[src/rtl/lwe_op_engine_if.sv]
// rtl/lwe_op_engine_if.sv - controller-side bundle for the LWE operation engine
interface lwe_op_engine_if #(
    parameter int PLAINTEXT_WIDTH  = 6,
    parameter int CIPHERTEXT_WIDTH = 10,
    parameter int DIMENSION        = 10,
    parameter int BIG_N            = 30
);
    localparam int CTW  = (DIMENSION + 1) * CIPHERTEXT_WIDTH;
    localparam int IDXW = (BIG_N > 1) ? $clog2(BIG_N) : 1;

    logic                              start;
    logic [1:0]                        op;
    logic [PLAINTEXT_WIDTH-1:0]        plaintext;
    logic [BIG_N-1:0]                  noise_select;
    logic [CTW-1:0]                    ct_a_in;
    logic [CTW-1:0]                    ct_b_in;
    logic [DIMENSION*CIPHERTEXT_WIDTH-1:0] secret_key;
    logic                              row_req;
    logic [IDXW-1:0]                   row_idx;
    logic                              row_valid;
    logic [CTW-1:0]                    row_data;
    logic                              busy;
    logic                              done;
    logic [CTW-1:0]                    ct_out;
    logic [PLAINTEXT_WIDTH-1:0]        pt_out;

    modport master (
        output start, op, plaintext, noise_select, ct_a_in, ct_b_in, secret_key,
        output row_valid, row_data,
        input  row_req, row_idx, busy, done, ct_out, pt_out
    );

    modport slave (
        input  start, op, plaintext, noise_select, ct_a_in, ct_b_in, secret_key,
        input  row_valid, row_data,
        output row_req, row_idx, busy, done, ct_out, pt_out
    );
endinterface

[src/rtl/lwe_op_engine.sv]
// rtl/lwe_op_engine.sv - sequential LWE engine for encrypt, decrypt and homomorphic add
module lwe_op_engine #(
    parameter int PLAINTEXT_MODULUS  = 64,
    parameter int PLAINTEXT_WIDTH    = 6,
    parameter int CIPHERTEXT_MODULUS = 1024,
    parameter int CIPHERTEXT_WIDTH   = 10,
    parameter int DIMENSION          = 10,
    parameter int BIG_N              = 30,
    parameter int LANES              = 2
) (
    input  logic           clk,
    input  logic           rst,
    lwe_op_engine_if.slave bus
);
    localparam int PW    = PLAINTEXT_WIDTH;
    localparam int CW    = CIPHERTEXT_WIDTH;
    localparam int N     = DIMENSION;
    localparam int CTW   = (N + 1) * CW;
    localparam int IDXW  = (BIG_N > 1) ? $clog2(BIG_N) : 1;
    localparam int MBW   = $clog2(N + LANES + 1);
    localparam int SHIFT = CW - PW;
    localparam logic [CW-1:0]   HALF     = CW'(CIPHERTEXT_MODULUS / (2 * PLAINTEXT_MODULUS));
    localparam logic [IDXW-1:0] LAST_IDX = IDXW'(BIG_N - 1);

    typedef enum logic [2:0] {
        S_IDLE, S_ENC_SCAN, S_ENC_FIN, S_DEC_MAC, S_DEC_FIN, S_ADD, S_DONE
    } state_t;

    state_t          state;
    logic [PW-1:0]   pt_q;
    logic [BIG_N-1:0] nsel_q;
    logic [CTW-1:0]  ct_a_q;
    logic [CTW-1:0]  ct_b_q;
    logic [CTW-1:0]  acc_q;
    logic [CW-1:0]   dot_q;
    logic [MBW-1:0]  mac_base;
    logic            row_req_q;
    logic [IDXW-1:0] row_idx_q;
    logic            busy_q;
    logic            done_q;
    logic [CTW-1:0]  ct_out_q;
    logic [PW-1:0]   pt_out_q;

    logic [CTW-1:0]  acc_plus_row;
    logic [CTW-1:0]  add_sum;
    logic [CTW-1:0]  enc_result;
    logic [CW-1:0]   dot_next;
    logic [2*CW-1:0] prod;
    logic [CW-1:0]   phase;
    logic [CW-1:0]   rounded;
    logic [IDXW-1:0] next_idx;
    logic            mac_last;

    assign bus.row_req = row_req_q;
    assign bus.row_idx = row_idx_q;
    assign bus.busy    = busy_q;
    assign bus.done    = done_q;
    assign bus.ct_out  = ct_out_q;
    assign bus.pt_out  = pt_out_q;

    assign next_idx = row_idx_q + 1'b1;
    assign mac_last = (int'(mac_base) + LANES >= N);

    // Element-wise sums wrap naturally at q because each lane is exactly CW bits.
    always_comb begin
        acc_plus_row = '0;
        add_sum      = '0;
        for (int i = 0; i <= N; i++) begin
            acc_plus_row[i*CW +: CW] = acc_q[i*CW +: CW] + bus.row_data[i*CW +: CW];
            add_sum[i*CW +: CW]      = ct_a_q[i*CW +: CW] + ct_b_q[i*CW +: CW];
        end
        enc_result = acc_q;
        enc_result[N*CW +: CW] = acc_q[N*CW +: CW] + ({{(CW-PW){1'b0}}, pt_q} << SHIFT);
    end

    // Lanes whose index runs past the a-vector contribute nothing on the final pass.
    always_comb begin
        dot_next = dot_q;
        prod     = '0;
        for (int l = 0; l < LANES; l++) begin
            if (int'(mac_base) + l < N) begin
                prod = {{CW{1'b0}}, ct_a_q[(int'(mac_base) + l)*CW +: CW]}
                     * {{CW{1'b0}}, bus.secret_key[(int'(mac_base) + l)*CW +: CW]};
                dot_next = dot_next + CW'(prod);
            end
        end
    end

    assign phase   = ct_a_q[N*CW +: CW] - dot_q;
    assign rounded = phase + HALF;

    always_ff @(posedge clk or posedge rst) begin
        if (rst) begin
            state     <= S_IDLE;
            pt_q      <= '0;
            nsel_q    <= '0;
            ct_a_q    <= '0;
            ct_b_q    <= '0;
            acc_q     <= '0;
            dot_q     <= '0;
            mac_base  <= '0;
            row_req_q <= 1'b0;
            row_idx_q <= '0;
            busy_q    <= 1'b0;
            done_q    <= 1'b0;
            ct_out_q  <= '0;
            pt_out_q  <= '0;
        end else begin
            case (state)
                S_IDLE: begin
                    if (bus.start && bus.op != 2'd3) begin
                        pt_q      <= bus.plaintext;
                        nsel_q    <= bus.noise_select;
                        ct_a_q    <= bus.ct_a_in;
                        ct_b_q    <= bus.ct_b_in;
                        acc_q     <= '0;
                        dot_q     <= '0;
                        mac_base  <= '0;
                        row_idx_q <= '0;
                        busy_q    <= 1'b1;
                        case (bus.op)
                            2'd0: begin
                                row_req_q <= bus.noise_select[0];
                                state     <= S_ENC_SCAN;
                            end
                            2'd1:    state <= S_DEC_MAC;
                            default: state <= S_ADD;
                        endcase
                    end
                end
                S_ENC_SCAN: begin
                    // row_req is pre-loaded for the index being entered, so a row
                    // returned in the same cycle retires without a stall.
                    if (!row_req_q || bus.row_valid) begin
                        if (row_req_q) begin
                            acc_q <= acc_plus_row;
                        end
                        if (row_idx_q == LAST_IDX) begin
                            row_req_q <= 1'b0;
                            row_idx_q <= '0;
                            state     <= S_ENC_FIN;
                        end else begin
                            row_idx_q <= next_idx;
                            row_req_q <= nsel_q[next_idx];
                        end
                    end
                end
                S_ENC_FIN: begin
                    ct_out_q <= enc_result;
                    done_q   <= 1'b1;
                    state    <= S_DONE;
                end
                S_DEC_MAC: begin
                    dot_q    <= dot_next;
                    mac_base <= mac_base + MBW'(LANES);
                    if (mac_last) begin
                        state <= S_DEC_FIN;
                    end
                end
                S_DEC_FIN: begin
                    pt_out_q <= PW'(rounded >> SHIFT);
                    done_q   <= 1'b1;
                    state    <= S_DONE;
                end
                S_ADD: begin
                    ct_out_q <= add_sum;
                    done_q   <= 1'b1;
                    state    <= S_DONE;
                end
                S_DONE: begin
                    done_q <= 1'b0;
                    busy_q <= 1'b0;
                    state  <= S_IDLE;
                end
                default: state <= S_IDLE;
            endcase
        end
    end
endmodule

[src/flat_wrapper.sv]
// flat-port wrapper written by rule: the top's interface ports become plain ports
module lwe_op_engine_flat 
#(
    parameter int PLAINTEXT_MODULUS  = 64,
    parameter int PLAINTEXT_WIDTH    = 6,
    parameter int CIPHERTEXT_MODULUS = 1024,
    parameter int CIPHERTEXT_WIDTH   = 10,
    parameter int DIMENSION          = 10,
    parameter int BIG_N              = 30,
    parameter int LANES              = 2
)
  (clk, rst, bus_start, bus_op, bus_plaintext, bus_noise_select, bus_ct_a_in, bus_ct_b_in, bus_secret_key, bus_row_valid, bus_row_data, bus_row_req, bus_row_idx, bus_busy, bus_done, bus_ct_out, bus_pt_out);
  lwe_op_engine_if #(.PLAINTEXT_WIDTH(PLAINTEXT_WIDTH), .CIPHERTEXT_WIDTH(CIPHERTEXT_WIDTH), .DIMENSION(DIMENSION), .BIG_N(BIG_N)) bus_i ();
  input  logic clk;
  input  logic rst;
  input wire logic [$bits(bus_i.start)-1:0] bus_start;
  input wire logic [$bits(bus_i.op)-1:0] bus_op;
  input wire logic [$bits(bus_i.plaintext)-1:0] bus_plaintext;
  input wire logic [$bits(bus_i.noise_select)-1:0] bus_noise_select;
  input wire logic [$bits(bus_i.ct_a_in)-1:0] bus_ct_a_in;
  input wire logic [$bits(bus_i.ct_b_in)-1:0] bus_ct_b_in;
  input wire logic [$bits(bus_i.secret_key)-1:0] bus_secret_key;
  input wire logic [$bits(bus_i.row_valid)-1:0] bus_row_valid;
  input wire logic [$bits(bus_i.row_data)-1:0] bus_row_data;
  output wire logic [$bits(bus_i.row_req)-1:0] bus_row_req;
  output wire logic [$bits(bus_i.row_idx)-1:0] bus_row_idx;
  output wire logic [$bits(bus_i.busy)-1:0] bus_busy;
  output wire logic [$bits(bus_i.done)-1:0] bus_done;
  output wire logic [$bits(bus_i.ct_out)-1:0] bus_ct_out;
  output wire logic [$bits(bus_i.pt_out)-1:0] bus_pt_out;
  assign bus_i.start = bus_start;
  assign bus_i.op = bus_op;
  assign bus_i.plaintext = bus_plaintext;
  assign bus_i.noise_select = bus_noise_select;
  assign bus_i.ct_a_in = bus_ct_a_in;
  assign bus_i.ct_b_in = bus_ct_b_in;
  assign bus_i.secret_key = bus_secret_key;
  assign bus_i.row_valid = bus_row_valid;
  assign bus_i.row_data = bus_row_data;
  assign bus_row_req = bus_i.row_req;
  assign bus_row_idx = bus_i.row_idx;
  assign bus_busy = bus_i.busy;
  assign bus_done = bus_i.done;
  assign bus_ct_out = bus_i.ct_out;
  assign bus_pt_out = bus_i.pt_out;
  lwe_op_engine #(.PLAINTEXT_MODULUS(PLAINTEXT_MODULUS), .PLAINTEXT_WIDTH(PLAINTEXT_WIDTH), .CIPHERTEXT_MODULUS(CIPHERTEXT_MODULUS), .CIPHERTEXT_WIDTH(CIPHERTEXT_WIDTH), .DIMENSION(DIMENSION), .BIG_N(BIG_N), .LANES(LANES)) u_core (.clk(clk), .rst(rst), .bus(bus_i));
endmodule
[config.mk]
export PLATFORM = asap7
export DESIGN_NAME = lwe_op_engine_flat
export DESIGN_NICKNAME = d
export VERILOG_FILES = /design/src/rtl/lwe_op_engine_if.sv /design/src/rtl/lwe_op_engine.sv /design/src/flat_wrapper.sv
export SDC_FILE = /design/constraint.sdc
export NUM_CORES = 2
export LEC_CHECK = 0
export ABC_CLOCK_PERIOD_IN_PS = 1720
export BUFFER_PORTS_ARGS = -buffer_cell BUFx4_ASAP7_75t_R
export CAP_MARGIN = 20
export CORE_UTILIZATION = 35
export CORNER = BC
export CTS_CLUSTER_DIAMETER = 20
export DETAILED_ROUTE_END_ITERATION = 10
export GPL_ROUTABILITY_DRIVEN = 0
export PLACE_DENSITY_LB_ADDON = 0.15
export SLEW_MARGIN = 20
export SYNTH_ARGS = -nofsm -noshare
export SYNTH_HDL_FRONTEND = slang
export SYNTH_SLANG_ARGS = --single-unit
[constraint.sdc]
# times in ps, capacitances in fF
create_clock -name clk -period 1720 [get_ports clk]
set_input_delay 344 -clock clk [delete_from_list [all_inputs] [get_ports clk]]
set_output_delay 344 -clock clk [all_outputs]
set_load 2 [all_outputs]
---- After elaboration in Yosys (flattened, before gate mapping) ----
Cells that the tools add are included.
word-level totals
  output and inout port bits .............. 124
  input port bits ......................... 472
  bits in registers ....................... 507
  logic and storage cells ................. 121
operators by class
  muxes and demuxes ....................... 31
  shift operators ......................... 4
  add/sub/neg operators ................... 31
  multipliers ............................. 4
  magnitude comparators ................... 4
  equal/unequal tests ..................... 15
  reductions and logical operators ........ 18
operators by type and width
  operator                                                                number
  110-bit one-hot mux with 2 select lines                                 2
  110-bit 2-to-1 mux                                                      3
  10-bit adder                                                            25
  110-bit by 32-bit indexed part select with 10-bit output                2
  100-bit by 32-bit indexed part select with 10-bit output                2
  32-bit by 5-bit >= comparator with 1-bit output, second input constant  1
  32-bit by 5-bit < comparator with 1-bit output, second input constant   1
  32-bit by 4-bit multiplier with 31-bit output, second input constant    1
  10-bit 2-to-1 mux                                                       3
  10-bit by 10-bit multiplier with 10-bit output                          2
  10-bit one-hot mux with 2 select lines                                  1
  5-bit 2-to-1 mux                                                        3
  3-bit 2-to-1 mux                                                        4
  3-bit one-hot mux with 4 select lines                                   1
  4-bit AND reduction                                                     3
  10-bit by 4-bit adder with 10-bit output, second input constant         1
  2-bit by 1-bit != test with 1-bit output, second input constant         5
  5-bit one-hot mux with 2 select lines                                   1
  2-bit nonzero test                                                      5
  10-bit subtractor                                                       1
  3-bit == test, second input constant                                    3
  4-bit one-hot mux with 2 select lines                                   1
  4-bit by 3-bit multiplier with 7-bit output, second input constant      1
  3-bit by 2-bit == test with 1-bit output, second input constant         2
  23 further kinds                                                        33

---- Longest topological paths before layout ----
  depth after elaboration ................. 8
  depth in mapped cells ................... 40
  depth with buffers taken out ............ 37

---- Worst setup path before layout ----
OpenSTA, ideal clock, no wires.
  kind .................................... input port to flip-flop
  start point ............................. input port bus_secret_key[2]
  end point ............................... register u_core.dot_q[9]
  arrival time ............................ 1,135.0 ps
  cell stages on the path ................. 35
  required time ........................... 1,705.2 ps
  buffers on the path ..................... 1
  path slack .............................. 570.3 ps
  cells stage by stage .................... AND2x2 AO21x1 AO222x2 BUFx2 AND2x2 XNOR2x2 XNOR2x2 NAND2x1 FAx1 INVx1 FAx1 FAx1 INVx1 FAx1 FAx1 FAx1 INVx1 FAx1 INVx1 FAx1 INVx1 FAx1 INVx1 FAx1 INVx1 FAx1 XOR2x2 XNOR2x2 XNOR2x2 XNOR2x2 XNOR2x2 XNOR2x2 OR3x1 AOI22x1 OA31x2
between the ends
  longest elaborated chain between the ends .. 7
  elaborated cells on any way between the ends .. 9
  classes of those cells .................. add/sub (2); mul (2); shift (2); mux (3)
RTL lines
  element                                                   line                  text
  from (decl)                                               flat_wrapper.sv:22    input wire logic [$bits(bus_i.secret_key)-1:0] bus_secret_key;
  100-bit by 32-bit indexed part select with 10-bit output  lwe_op_engine.sv:83   * {{CW{1'b0}}, bus.secret_key[(int'(mac_base) + l)*CW +: CW]};
  10-bit by 10-bit multiplier with 10-bit output            lwe_op_engine.sv:83
  10-bit adder                                              lwe_op_engine.sv:84   dot_next = dot_next + CW'(prod);
  10-bit 2-to-1 mux                                         lwe_op_engine.sv:81   if (int'(mac_base) + l < N) begin
  10-bit adder                                              lwe_op_engine.sv:84
  10-bit 2-to-1 mux *                                       lwe_op_engine.sv:81
  10-bit one-hot mux with 2 select lines *                  lwe_op_engine.sv:109  case (state)
  to (signal assigned)                                      lwe_op_engine.sv:154  dot_q <= dot_next;
  to (decl)                                                 lwe_op_engine.sv:35   logic [CW-1:0] dot_q;
Every way passes the cells marked *; elsewhere a longest branch is shown, timed or not.
A chain may end at the register's enable or synchronous reset.

---- Worst setup path in the final report ----
  start point ............................. input port bus_secret_key[43]
  end point ............................... register u_core.dot_q[9]
The elaborated chain is that of the path after synthesis.

==> impl_metrics.toml <==
[setup_path]
critPathCaptureType = "flop"
cp.required_ps = 1783
arrival_ps = 1201
critPathLaunchType = "input pin"
cp_max_fo = 8
cp_common_cell = "FAx1"
slowest_stage = "FAx1"
crit_type = "in2reg"
max_stage_delay_ps = 50

[finish]
multi_input_area_um2 = 283
fin_nets = 5301
fill_cells = 7632
seq_area_um2 = 192
syn2layout_area_growth_pct = 18.4
antenna_cells = 0
drive_gt1_share_pct = 37.9

[synthesis]
synthTopCellsByCount = "INVx1, DFFASRHQNx1, AO21x1, OA21x2, NAND2x1"
ys_seq_area_share_pct = 37.1
synth_warnings = 1
synthTopCellsByArea = "DFFASRHQNx1, FAx1, OA21x2"
synth_cell_types = 48
netlist.top_cell.by_area = "DFFASRHQNx1"
synth.most_common_cell = "INVx1"
synth_area_per_cell_um2 = 0.139
ys_ff_latch = 506
async_flop_share_pct = 100
syn_inst = 3731
synth_area_um2 = 518
synth_ff_type = "DFFASRHQNx1"
synth_top_area_share_pct = 37.1

[sta]
fin_crit_sh_pct = 66.1
period_needed_ps = 1137
max_freq_ghz = 0.879
slew_headroom_pct = 4.91
skew_ps = 12.8
worst_slew_pin_slew_ps = 304
hold_violations = 0
tns_ps = 0
grt_setup_unrepaired = "no"
finalSetupViolCount = 0
finalMaxSlewViolations = 0

[clock_network]
clk_latency_ps = 86
cts_resized = 0
cts_setup_buffers = 0
numCtsBuffers = 30
cts_tree = "built"
clockBufferDepth = 3
clkTransAtPathRegs_ps = 15
root_buffer = "BUFx8"
cts_hold_buffers = 0
h-tree-depth = 1
cts_sinks = 506

[routing]
drc_errors = 0
drtIter0Drc = 897
ant_nets = 0
wl_per_cell_um = 3.45
viasPerCell = 7.81
vias = 39400
wl_um = 17400
drt_pass1_iterations = 6

[grt]
grt_pass1_wl_um = 23900
grt.overflow.total = 0
grt_use_total_pct = 12.5
grt_max_degree = 131
grt_pass1_vias = 34000

[floorplan]
num_rows = 142
dieArea_um2 = 1640
die_w_um = 40.5
coreArea_um2 = 1470
die_h_um = 40.5
ioPinCount = 596
start_util_pct = 35.2

[place]
port_buffers = 595
hpwl_um = 13400

[run_status]
status = "complete, no violations"

[job]
maxCapViolations = 0

[worst_hold_path]
hp-class = "reg2reg"
==> final timing paths <==
| check | slack (ps) | to | depth (start not counted) | start |
|---|---|---|---|---|
| worst max register to register | 629 | u_core.dot_q[9]$_DFFE_PP0P_ | 35 | u_core.mac_base[3]$_DFFE_PP0P_ |
| worst max-delay path | 583 | u_core.dot_q[9]$_DFFE_PP0P_ | 35 | bus_secret_key[43] |
| max in group asynchronous | 1127 | u_core.acc_q[96]$_DFFE_PP0P_ | 7 | rst |
| worst min-delay path | 38 | u_core.bus.ct_out[72]$_DFFE_PP0P_ | 1 | u_core.bus.ct_out[72]$_DFFE_PP0P_ |
| min in group asynchronous | 270 | u_core.ct_a_q[21]$_DFFE_PP0P_ | 2 | rst |
| worst min register to register | 38 | u_core.bus.ct_out[72]$_DFFE_PP0P_ | 1 | u_core.bus.ct_out[72]$_DFFE_PP0P_ |
==> sequential cells by signal, summed over array words and instances (netlist names) <==
name	cells
u_core.acc_q	110
u_core.bus.busy	1
u_core.bus.ct_out	110
u_core.bus.done	1
u_core.bus.pt_out	6
u_core.bus.row_idx	5
u_core.bus.row_req	1
u_core.ct_a_q	110
u_core.ct_b_q	110
u_core.dot_q	10
u_core.mac_base	3
u_core.nsel_q	30
u_core.pt_q	6
u_core.state	3
==> worst max-delay path, delay by kind of cell <==
kind                     cells  cell delay, ps
AND/OR/NAND/NOR              4              82
adder cells (fa/ha/maj)     11             363
XOR/XNOR                     8             196
AO/OA/AOI/OAI                4              92
buffers and inverters        8             112
==> metrics by stage <==
step / util [%] / cell area [um2] / setup WS (ps) / hold WS, ps / cells
6_report: 41.6 / 613 / 583 / 38.0 / 5048
5_1_grt: 41.6 / 613 / 556 / 38.5 / 5048
4_1_cts: 41.4 / 610 / 589 / 38.3 / 5038
3_5_place_dp: 40.5 / 597 / 503 / 38.0 / 4983
3_3_place_gp: 40.5 / 597 / 507 / 37.7 / 4983
2_1_floorplan: - / 540 / 402 / 36.8 / 4236
==> logic make-up after synthesis <==
group	after synthesis	share of synthesized area (%)
AOI/OAI and AO/OA	1099	23.3
xor gates and xnor gates	260	8.07
DFF	506	37.1
adders and majority gates	344	11.0
buffers and inverters	808	8.33
other	1	0.00845
and+or+nand+nor	713	12.3
==> cells in the final DEF (no fill, tap or decap), types with 8 or more instances in the layout <==
cell type and instances:
BUFx4 595, INVx1 575, DFFASRHQNx1 506, TIEHIx1 506, AO21x1 337, OA21x2 300
NAND2x1 294, MAJx2 184, XNOR2x2 176, FAx1 160, OAI21x1 144, AND2x2 121
OA211x2 112, AND3x1 110, XOR2x2 80, OR3x1 69, NOR2x1 47, OA22x2 47
AO221x1 39, BUFx16f 37, OR2x2 33, AOI21x1 26, AO22x1 17, OAI22x1 17
BUFx6f 14, AOI22x1 13, AO32x1 13, BUFx3 11, AOI211x1 8, INVx3 8
BUFx8 8
==> layout make-up <==
type	instances	share of cell area, %
Tie cell	506	3.61
Clock inverter	16	0.381
Sequential cell	506	31.3
Timing Repair Buffer	630	10.9
Inverter	579	4.15
Multi-Input combinational cell	2416	46.2
Clock buffer	39	1.77
Tap cell	356	1.69
==> layer usage <==
metal | GRT usage (%) | up-vias | wire [um]
M1 | - | 13300 | -
M2 | 31.1 | 23200 | 7030
M3 | 23.4 | 2529 | 7850
M4 | 4.06 | 377 | 1880
M5 | 2.82 | 0 | 671
M6 | 0 | 0 | 0
M7 | 0 | - | 0
Power is left out: the tool's default activity adds up to more than one toggle a clock period on the data nets, which glitch-free logic cannot reach.
